File: config.mk
export PLATFORM = ihp-sg13g2
export DESIGN_NAME = up_cntr_arb
export DESIGN_NICKNAME = d
export VERILOG_FILES = /design/src/rtl/up_cntr_arb.sv
export SDC_FILE = /design/constraint.sdc
export NUM_CORES = 1
export LEC_CHECK = 0
export ABC_CLOCK_PERIOD_IN_PS = 2400
export BUFFER_PORTS_ARGS = -buffer_cell sg13g2_buf_2
export CORE_UTILIZATION = 57
export DETAILED_ROUTE_END_ITERATION = 12
export GPL_ROUTABILITY_DRIVEN = 0
export GPL_TIMING_DRIVEN = 0
export HOLD_SLACK_MARGIN = 0.02
export PLACE_DENSITY = 0.86
export SLEW_MARGIN = 20
export SYNTH_ARGS = -nofsm -noshare
export SYNTH_HDL_FRONTEND = slang
export SYNTH_SLANG_ARGS = --single-unit
File: constraint.sdc
create_clock -name clk -period 2.4 [get_ports clk]
set_clock_uncertainty 0.1 [all_clocks]
set_input_delay 0.48 -clock clk [delete_from_list [all_inputs] [get_ports clk]]
set_output_delay 0.48 -clock clk [all_outputs]
set_load 0.01 [all_outputs]
File: src/rtl/up_cntr_arb.sv
// up_cntr_arb: round-robin arbiter sharing one W-bit up counter between NREQ requesters.
module up_cntr_arb #(
    parameter int NREQ = 4,
    parameter int W    = 4
) (
    input  logic              clk,
    input  logic              rst,
    input  logic [NREQ-1:0]   req,
    input  logic [NREQ*W-1:0] len,
    input  logic              hold,
    output logic [NREQ-1:0]   gnt,
    output logic [NREQ-1:0]   done,
    output logic              abrt,
    output logic              busy,
    output logic [W-1:0]      Q
);
    localparam int PW = $clog2(NREQ);

    typedef enum logic [1:0] {IDLE, RUN, DONE} state_t;

    state_t          state, state_n;
    logic [PW-1:0]   ptr, ptr_n, w, w_n, win, idx, nxt;
    logic [W-1:0]    tc, tc_n, q_n;
    logic [NREQ-1:0] gnt_n, done_n;
    logic            abrt_n, found;
    logic [W-1:0]    lens [NREQ];

    genvar i;
    for (i = 0; i < NREQ; i++) begin : g_len
        assign lens[i] = len[i*W +: W];
    end

    assign busy = (state != IDLE);
    assign nxt  = (w == PW'(NREQ-1)) ? '0 : w + 1'b1;

    always_comb begin
        win   = '0;
        idx   = '0;
        found = 1'b0;
        for (int k = 0; k < NREQ; k++) begin
            idx = PW'((int'(ptr) + k) % NREQ);
            if (!found && req[idx]) begin
                win   = idx;
                found = 1'b1;
            end
        end
    end

    always_comb begin
        state_n = state;
        ptr_n   = ptr;
        w_n     = w;
        tc_n    = tc;
        gnt_n   = gnt;
        done_n  = '0;
        abrt_n  = 1'b0;
        q_n     = Q;
        case (state)
            IDLE: begin
                q_n = '0;
                if (found) begin
                    w_n     = win;
                    gnt_n   = NREQ'(1) << win;
                    tc_n    = lens[win];
                    state_n = RUN;
                end
            end
            RUN: begin
                if (!req[w]) begin
                    gnt_n   = '0;
                    q_n     = '0;
                    abrt_n  = 1'b1;
                    ptr_n   = nxt;
                    state_n = IDLE;
                end else if (!hold) begin
                    if (Q == tc) begin
                        gnt_n   = '0;
                        done_n  = NREQ'(1) << w;
                        state_n = DONE;
                    end else begin
                        q_n = Q + 1'b1;
                    end
                end
            end
            DONE: begin
                q_n     = '0;
                ptr_n   = nxt;
                state_n = IDLE;
            end
            default: state_n = IDLE;
        endcase
    end

    always_ff @(posedge clk or posedge rst) begin
        if (rst) begin
            state <= IDLE;
            ptr   <= '0;
            w     <= '0;
            tc    <= '0;
            gnt   <= '0;
            done  <= '0;
            abrt  <= 1'b0;
            Q     <= '0;
        end else begin
            state <= state_n;
            ptr   <= ptr_n;
            w     <= w_n;
            tc    <= tc_n;
            gnt   <= gnt_n;
            done  <= done_n;
            abrt  <= abrt_n;
            Q     <= q_n;
        end
    end
endmodule

Word level (Yosys, flattened, before mapping)
Cells that the tools add are included.

Register bits after elaboration: 23. Word-level logic and storage cells: 92.

Equality and inequality tests: 9. Mux-type cells: 44. $add $sub $neg: 5. Bitwise logic cells: 1. Shift-type cells: 2. Magnitude comparators: 6. Reduce and logical (&&, ||, !) cells: 17.

Operator list (count): two-way mux 4 bit (13); two-way mux 2 bit (10); case mux 4 bit (2 select lines) (2); < comparator 2 x 3 -> 1 bit (second input constant) (5); two-way mux 1 bit (11); binary-select mux 1 bit (select 2 bit) (5); != test 3 bit (second input constant) (3); binary-select mux 4 bit (select 2 bit) (1); case mux 2 bit (2 select lines) (2); nonzero test 2 bit (4); left shift 1 x 2 -> 4 bit (first input constant) (2); AND reduction 3 bit (2); adder 2 x 1 -> 2 bit (second input constant) (2); adder 2 bit (second input constant) (2); adder 4 x 1 -> 4 bit (second input constant) (1); equality test 2 bit (second input constant) (2); equality test 4 bit (1); != test 2 bit (second input constant) (2); AND reduction 2 bit (2); AND reduction 4 bit (1); greater-or-equal comparator 3 bit (second input constant) (1); logical AND 1 bit (3); logical NOT 1 bit (3); inverter 2 -> 3 bit (1); 3 further kinds (3).

Logic depth before layout (Yosys ltp)
Gate-level depths: netlist of run 1.

Depth after elaboration: 16. Mapped depth: 7. Gate-level depth less buffers: 5.

Worst setup path after synthesis of run 1
Ideal clock, no wire load.

Path kind: input -> register. Start point: input port req[3]. End point: register tc[3]. Stages on the path: 5. Buffers on the path: 0. Arrival time: 1.187 ns. Setup slack: 0.975 ns. Library setup time: 0.138 ns. Cell sequence: nor4_1 > or2_1 > or3_1 > inv_1 > a221oi_1.

Word-level cells in the longest chain between the ends: 16.

Ends and longest elaborated chain: from (decl) (line 8) `input logic [NREQ-1:0] req,`; binary-select mux 1 bit (select 2 bit) (line 42) `if (!found && req[idx]) begin`; two-way mux 1 bit (implied by the code) (line 42); two-way mux 1 bit (line 42); logical NOT 1 bit (line 42); logical AND 1 bit (line 42); two-way mux 1 bit (line 42); logical NOT 1 bit (line 42); logical AND 1 bit (line 42); two-way mux 1 bit (line 42); logical NOT 1 bit (line 42); logical AND 1 bit (line 42); two-way mux 2 bit (line 42); inverter 2 -> 3 bit (implied by the code) (line 64) `tc_n = lens[win];`; binary-select mux 4 bit (select 2 bit) (line 64); two-way mux 4 bit (implied by the code) (2 in a row) (line 64); to (signal assigned) (line 108) `tc <= tc_n;`; to (decl) (line 23) `logic [W-1:0] tc, tc_n, q_n;`.

Several ways; a longest one is shown, not always the timed one. The select of a mux whose other input is x is not followed. A chain may end at the register's enable or synchronous reset.

Worst setup path in the final report of run 1
Start point: input port req[0]. End point: register tc[0].

The elaborated chain is that of the path after synthesis.

==> qor.txt, run 1 <==
Most Frequent Cell on Critical Path -> buf_1
Wire length per cell after detailed routing -> 23.6 um
DR DRC count -> 0
CTS tree -> done
CTS sink count -> 23
Max-fanout violation count -> 0
Synth cell types -> 29
Post-CTS sizing -> 0
Largest net degree at the start of global routing -> 9
Period utilization -> 68.4%
Yosys warns -> 1
Routed Antenna Nets -> 0
VDD IR max -> 6.91 mV
Ys flop type -> dfrbpq_1
Critical path class -> in -> reg
NumNets Final -> 217
Clock Path Buffers -> 2
Slowest cell on crit path -> nand3_1
Ports -> 37
Area Growth Syn to Fin -> 18.4%
Taps Inserted -> 0
Sequential area share after synthesis -> 47.5%
Max_slew headroom -> 87.6%
Synth Instances -> 143
Die width -> 99.5 um
Global-route wire length before repair -> 7740 um
Drt total wl -> 4550 um
Drt pass-1 iters -> 4
CP bufs+invs -> 5
Die height -> 99.5 um
Synthesized area per cell -> 16.6 um2
Clock Latency Late Sink -> 200 ps
Quantity of I/O buffers inserted on ports -> 36
Fin Hold WS -> 218 ps
Vias -> 1234
Die area -> 0.00990 mm2
Post-synthesis register bit count -> 23
Global Route Usage Sum -> 7.22%
CP Launch Type -> primary input
Max incr delay on CP -> 200 ps
Hold WC Path Type -> reg -> reg
CP endpoint kind -> register
Share of cells above drive strength 1 -> 24.4%
Placed wire-length estimate -> 3650 um
P per Cell Area -> 475 mW/mm2
H-tree depth -> 2
CTS Hold Bufs -> 0
Final Max Tran Viols -> 0
Run status -> finished, final reports clean
Core Region -> 0.00386 mm2
Final setup vio count -> 0
Clk slew on worst S/H paths -> 60 ps
Antenna violations before repair -> 0
CTS Root Cell -> buf_2
Tot Pwr -> 1.33 mW
Fin. Hold Viols -> 0
Total gr overflow -> 0
Crit path max fanout -> 8
CP cell instances -> buf_2 > nand2_1 > a21o_1 > buf_1 > buf_1 > nand3_1 > buf_2 > buf_1 > a22oi_1 > a221oi_1
Post-Syn Nets -> 166
Commonest non-fill, non-tap cell in the layout -> buf_2
CP arrival -> 1610 ps
# rows -> 16
Worst EP required -> 2370 ps
RSZ-0062 raised after global routing -> no
F_max -> 609 MHz
Setup Fix Bufs, Post-CTS -> 0
Crit-path leading delay family -> buffers and inverters
# diodes -> 0
Vias in the first global route -> 1229
Min cycle time layout -> 1640 ps
Pleak -> 83.6 nW
Max Cap Violations -> 0
1st-iter DRT viols -> 123
Num CTS Buffers -> 5
Synth Cell Area -> 0.00237 mm2
Commonest non-fill, non-tap cells in the layout -> 42 x buf_2, 23 x dfrbpq_1, 15 x nor2_1
Starting density of the core -> 61.4%
Setup TNS -> 0 ps
Slew @ Worst Pin -> 311 ps
DR vias/cell -> 6.39
-- cell usage after synthesis, types with 2 or more instances --
library cell	number	area [um2]
a21oi_1	7	63.5
nand2b_1	6	54.4
nand2_1	5	36.3
nor2b_1	6	54.4
nand4_1	4	43.5
xnor2_1	5	72.6
nor2_1	15	109
a221oi_1	5	72.6
or2_1	3	27.2
and2_1	11	99.8
o21ai_1	5	45.4
inv_1	6	32.7
dfrbpq_1	23	1130
nor4_1	2	21.8
a21o_1	9	114
buf_1	4	29.0
nand3_1	6	54.4
a22oi_1	8	86.8
nor3_1	3	27.2
-- kinds of logic after synthesis --
family | share of synthesized area [%]
DFF | 47.5
AOI/OAI and AO/OA | 16.1
xor gates and xnor gates | 3.06
and+or+nand+nor | 26.0
muxes | 2.37
buffers and inverters | 4.90
-- flip-flops by register name, summed over array words and instances (netlist names) --
signal and count:
Q 4, abrt 1, done 4, gnt 4
ptr 2, state 2, tc 4, w 2
-- power by group --
part,internal [mW],switching [mW],total [mW]
Combinational,0.230,0.242,0.472
Clock,0.0430,0.0763,0.119
Sequential,0.681,0.0614,0.743
Total,0.954,0.380,1.33
-- final timing paths --
kind                       slack (ps)     end  startpoint  depth (start not counted)
setup / recovery                  760   tc[0]      req[0]                         10
hold / removal                    220  gnt[2]      gnt[2]                          1
setup reg to reg                  850   tc[0]      ptr[1]                          9
hold reg to reg                   220  gnt[2]      gnt[2]                          1
max in group asynchronous        1320    Q[2]         rst                          4
min in group asynchronous         580    w[1]         rst                          3
-- final cells by class --
cell class                      instances  area, um2
Multi-Input combinational cell        108       1130
Sequential cell                        23       1130
Fill cell                             178       1050
Timing Repair Buffer                   44        385
Buffer                                  6       83.5
Clock buffer                            5       45.4
Inverter                                6       32.7
Clock inverter                          1       5.44
-- metal layers --
layer	routed length, um	vias up	GRT usage [%]
Metal1	-	626	-
Metal2	2330	568	18.6
Metal3	2050	40	11.0
Metal4	174	0	0.202
Metal5	0	-	0
-- metrics by stage --
| stage | cell area, um2 | utilization (%) | cells | worst slack (ps) |
|---|---|---|---|---|
| after CTS | 2810 | 72.7 | 193 | 783 |
| after global placement | 2700 | 69.9 | 179 | 748 |
| after global routing | 2810 | 72.7 | 193 | 668 |
| final | 2810 | 72.7 | 193 | 758 |
| after floorplan | 2370 | - | 143 | 975 |
| after detailed placement | 2760 | 71.4 | 187 | 568 |
Power figures use the tool's default switching activity.
==> inputs of run 2 (changes only) <==
Settings changed: ABC_AREA set to 1, ABC_CLOCK_PERIOD_IN_PS 2400 to 1400, CORE_ASPECT_RATIO set to 1.25, CORE_UTILIZATION 57 to 49, PLACE_DENSITY 0.86 to 0.77.
Clock period 2.4 ns to 1.4 ns, I/O delays scaled along.
==> qor.txt, run 2 <==
Run status -> finished with violations
Failing checks -> negative setup slack
Die area -> 0.0117 mm2
CP endpoint kind -> register
Clock Latency Late Sink -> 190 ps
Routed Antenna Nets -> 0
Tot Pwr -> 3.78 mW
Ys flop type -> dfrbpq_1
Crit path max fanout -> 7
DR DRC count -> 0
Post-Syn Nets -> 228
Fin. Hold Viols -> 0
Starting density of the core -> 51.1%
# diodes -> 0
Global-route wire length before repair -> 8380 um
Area Growth Syn to Fin -> 33.8%
CTS Root Cell -> buf_4
P per Cell Area -> 1080 mW/mm2
Drt pass-1 iters -> 4
Period utilization -> 108%
Synth Instances -> 205
H-tree depth -> 2
Total gr overflow -> 0
Net switching share of the total power -> 35.8%
Sequential area share after synthesis -> 42.9%
Clock Path Buffers -> 2
CTS sink count -> 23
CTS tree -> done
Ports -> 37
Post-route worst setup slack -> -115 ps
Top cells by count, synth -> 48 x nand2_1, 33 x inv_1, 25 x nor2_1, 23 x dfrbpq_1, 18 x nand3_1
CP startpoint -> ptr[0]
Yosys top cell by area -> dfrbpq_1
Final Max Tran Viols -> 0
Commonest non-fill, non-tap cells in the layout -> 42 x buf_2, 32 x inv_1, 30 x nand2_1
Count leader, synth -> nand2_1
VDD IR max -> 20.7 mV
Layout Cells excl Fill -> 275
Final setup vio count -> 9
Combinational share of power -> 58.4%
Clock share of power -> 7.0%
RR Startpoint -> ptr[0]
Critical path class -> reg -> reg
Clk slew on worst S/H paths -> 40 ps
DR vias/cell -> 5.41
Drt total wl -> 5330 um
Yosys warns -> 1
Max Cap Violations -> 0
Hold WC Path Type -> reg -> reg
Synthesized area per cell -> 12.8 um2
Vias -> 1489
Setup TNS -> -786 ps
Post-synthesis register bit count -> 23
Worst EP required -> 1360 ps
# rows -> 21
Layout filler cell count -> 258
P_sw -> 1.35 mW
Taps Inserted -> 0
F_max -> 660 MHz
Num CTS Buffers -> 5
Slew @ Worst Pin -> 248 ps
NumNets Final -> 299
Die height -> 117 um
Commonest non-fill, non-tap cell in the layout -> buf_2
CP arrival -> 1480 ps
Wire length per cell after detailed routing -> 19.4 um
Quantity of I/O buffers inserted on ports -> 36
Synth area leaders -> dfrbpq_1 43%, nand2_1 13%, nor2_1 6.9%
Min cycle time layout -> 1510 ps
Worst hold path stage count -> 2
Max-fanout violation count -> 0
Hold path startpoint -> gnt[2]
Yosys top cell area share -> 42.9%
Vias in the first global route -> 1439
Placed wire-length estimate -> 3890 um
Max_slew headroom -> 90.1%
Core Region -> 0.00514 mm2
Largest net degree at the start of global routing -> 9
CP Launch Type -> register
P_int -> 2.43 mW
1st-iter DRT viols -> 87
Sequential share of power -> 34.6%
Placed Cells -> 250
Antenna violations before repair -> 0
RSZ-0062 raised after global routing -> yes
Global Route Usage Sum -> 6.36%
CTS Hold Bufs -> 0
Share of cells above drive strength 1 -> 34.2%
Synth Cell Area -> 0.00263 mm2
Pleak -> 126 nW
R2R depth -> 12
Die width -> 100 um
Synth cell types -> 22
-- run 2: cell types whose count changed after synthesis, sizes merged, moves of 5 or more --
cell and delta:
nand2b -5, o21ai +7, xor2 +5, nand2 +44, a22oi -8, and2 -11
inv +28, nand3 +12, nor2 +13, a21o -8
-- run 2: critical path, stage by stage (launching register included) --
cell and delay (ps):
dfrbpq_2 230, buf_16 90, buf_2 80, nor2_1 40
nor2_2 70, nor2_2 50, o21ai_1 130, nand3_1 200
nor2_2 180, nand2_2 70, nand2_2 50, nor3_2 40
nor2b_1 70
-- run 2: what timing repair did --
item                       CTS  global route
pin swaps                   13            15
gates resized for setup     40            17
setup endpoints to repair   15            18
setup buffers               14             6
-- run 2: power groups by stage --
stage          Combinational, mW  Clock (mW)  Sequential, mW
5_1_grt                     2.41       0.294            1.33
3_3_place_gp                1.36           0            1.30
2_1_floorplan               1.06           0            1.29
3_5_place_dp                1.44           0            1.31
6_report                    2.21       0.263            1.31
4_1_cts                     1.84       0.270            1.30
-- run 2: kinds of logic (layout without fill, tap and decap cells) --
group                     Yosys count  after routing  share of synthesized area [%]
and+or+nand+nor                   113            113                           34.4
buffers and inverters              37            107                           9.88
AOI/OAI and AO/OA                  25             25                           8.98
DFF                                23             23                           42.9
xor gates and xnor gates            7              7                           3.87
-- run 2: path summary, 6_finish.rpt --
| path | endpoint | slack, ps |
|---|---|---|
| worst max-delay path | tc[2] | -110 |
| worst min-delay path | gnt[2] | 200 |
| worst max register to register | tc[2] | -110 |
| worst min register to register | gnt[2] | 200 |
| max in group asynchronous | Q[1] | 550 |
| min in group asynchronous | w[0] | 350 |
-- run 2: cell type report --
class | instances | area (um2) | area share (%)
inverters | 34 | 201 | 5.73
flip-flops and latches | 23 | 1130 | 32.1
plain buffers | 2 | 32.7 | 0.929
repair buffers | 65 | 715 | 20.3
clock inverters | 1 | 5.44 | 0.155
clock buffers | 5 | 72.6 | 2.06
multi-input cells | 145 | 1360 | 38.7
-- run 2: through the flow --
stage	instance area, um2	hold slack [ps]	util, %	setup WS [ps]
floorplan	2630	192	-	78.2
global placement	2950	186	57.4	-165
detailed placement	3020	191	58.7	-553
CTS	3360	203	65.4	-44.3
global route	3520	215	68.4	-235
finish	3520	199	68.4	-115
-- run 2: routing by layer --
metal   global-route usage (%)  vias up  wire length [um]
Metal1                       -      802                 -
Metal2                    17.0      642              3100
Metal3                    9.10       45              2050
Metal4                       0        0               173
Metal5                       0        -                 0
==> inputs of run 3 (changes only) <==
Settings changed: PLACE_DENSITY 0.77 to 0.86.
==> qor.txt, run 3 (same netlist as run 2, synthesis figures left out) <==
Total gr overflow -> 0
CP endpoint kind -> register
Commonest non-fill, non-tap cell in the layout -> buf_2
Run status -> finished with violations
Post-route worst setup slack -> -190 ps
CP Launch Type -> register
# rows -> 21
CP startpoint -> ptr[0]
Max-fanout violation count -> 0
Max Cap Violations -> 0
Clk slew on worst S/H paths -> 40 ps
Fin. Hold Viols -> 0
DR DRC count -> 0
Crit path max fanout -> 7
Wire length per cell after detailed routing -> 21.6 um
GRT Metal2 Usage -> 18.8%
Hold path startpoint -> gnt[1]
Share of cells above drive strength 1 -> 32.6%
Clock share of power -> 6.7%
Max_slew headroom -> 90.1%
Grt Metal4 use -> 0.199%
P_sw -> 1.44 mW
Critical path class -> reg -> reg
Combinational share of power -> 60.5%
Final setup vio count -> 10
Net switching share of the total power -> 36.1%
Die height -> 117 um
Placed wire-length estimate -> 4090 um
P_int -> 2.55 mW
Quantity of I/O buffers inserted on ports -> 36
# diodes -> 0
CTS Root Cell -> buf_4
Clock Path Buffers -> 2
Clock Latency Late Sink -> 190 ps
RR Startpoint -> ptr[0]
RSZ-0062 raised after global routing -> yes
Slew @ Worst Pin -> 247 ps
Area Growth Syn to Fin -> 36.9%
Crit-path leading delay family -> buffers and inverters
CP bufs+invs -> 7
CTS tree -> done
Min cycle time layout -> 1590 ps
Setup TNS -> -1340 ps
Antenna violations before repair -> 0
Tot Pwr -> 3.99 mW
Hold WC Path Type -> reg -> reg
Die width -> 100 um
CTS sink count -> 23
Global-route wire length before repair -> 8760 um
Max incr delay on CP -> 210 ps
Failing checks -> negative setup slack
F_max -> 629 MHz
P per Cell Area -> 1110 mW/mm2
VDD IR max -> 12.1 mV
Metal3 usage -> 8.68%
Drt pass-1 iters -> 4
Worst EP required -> 1360 ps
Pleak -> 129 nW
Grt peak-use layer -> Metal2
CP arrival -> 1550 ps
Drt total wl -> 6080 um
Period utilization -> 114%
Sequential share of power -> 32.8%
Ports -> 37
1st-iter DRT viols -> 138
DR vias/cell -> 5.82
Num CTS Buffers -> 5
Taps Inserted -> 0
CP cell instances -> buf_2 > xnor2_1 > buf_1 > nand2_2 > inv_2 > nor2_2 > nand3_1 > inv_1 > nor2_2 > buf_8 > buf_1 > buf_8 > nand3_1 > o21ai_1
Vias in the first global route -> 1476
H-tree depth -> 2
Core Region -> 0.00514 mm2
Largest net degree at the start of global routing -> 9
Die area -> 0.0117 mm2
Slowest cell on crit path -> dfrbpq_2
Final Max Tran Viols -> 0
Routed Antenna Nets -> 0
Starting density of the core -> 51.1%
Commonest non-fill, non-tap cells in the layout -> 39 x buf_2, 32 x nand2_1, 30 x inv_1
Global Route Usage Sum -> 6.69%
NumNets Final -> 306
Vias -> 1641
## run 3: through the flow
| stage | worst slack [ps] | cell area [um2] | std cells | hold WS, ps | utilization (%) |
|---|---|---|---|---|---|
| 2_1_floorplan | 78.2 | 2630 | 205 | 192 | - |
| 3_3_place_gp | -156 | 2950 | 241 | 188 | 57.4 |
| 6_report | -190 | 3600 | 282 | 194 | 69.9 |
| 5_1_grt | -308 | 3600 | 282 | 210 | 69.9 |
| 4_1_cts | -47.5 | 3460 | 276 | 196 | 67.3 |
| 3_5_place_dp | -559 | 3020 | 250 | 183 | 58.7 |
## run 3: worst min-delay path, delay by kind of cell (launching register included)
kind / cells / cell delay, ps
flops: 1 / 180
simple gates: 1 / 40
compound gates: 1 / 40
## run 3: power groups by stage
stage | Clock, mW | Combinational (mW) | Sequential (mW)
after floorplan | 0 | 1.06 | 1.29
after global placement | 0 | 1.34 | 1.30
after detailed placement | 0 | 1.44 | 1.31
after CTS | 0.273 | 2.05 | 1.30
after global routing | 0.299 | 2.60 | 1.32
final | 0.267 | 2.41 | 1.31
## run 3: layer usage
layer | share of wire, % | wire (um)
Metal5 | 0 | 0
Metal4 | 7.8 | 473
Metal3 | 36 | 2200
Metal2 | 56 | 3400
## run 3: final timing paths
path / slack (ps) / endpoint / cells after the start
max in group asynchronous: 580 / w[0] / 4
max reg2reg: -190 / gnt[0] / 14
max: -190 / gnt[0] / 14
min: 190 / gnt[1] / 2
min in group asynchronous: 300 / w[1] / 3
min reg2reg: 190 / gnt[1] / 2
## run 3: layout make-up
| type | instances | area [um2] |
|---|---|---|
| buffer | 2 | 47.2 |
| clock buffer | 5 | 72.6 |
| clock inverter | 1 | 5.44 |
| fill | 229 | 1550 |
| inverter | 34 | 209 |
| multi-input combinational | 145 | 1350 |
| sequential | 23 | 1130 |
| timing repair buffer | 72 | 787 |
## run 3: what timing repair did
item / 4_1_cts / 5_1_grt
resized for setup: 43 / 15
pin swaps: 21 / 9
endpoints found under the setup margin: 15 / 18
setup buffers: 21 / 6
hold buffers: 0 / 0
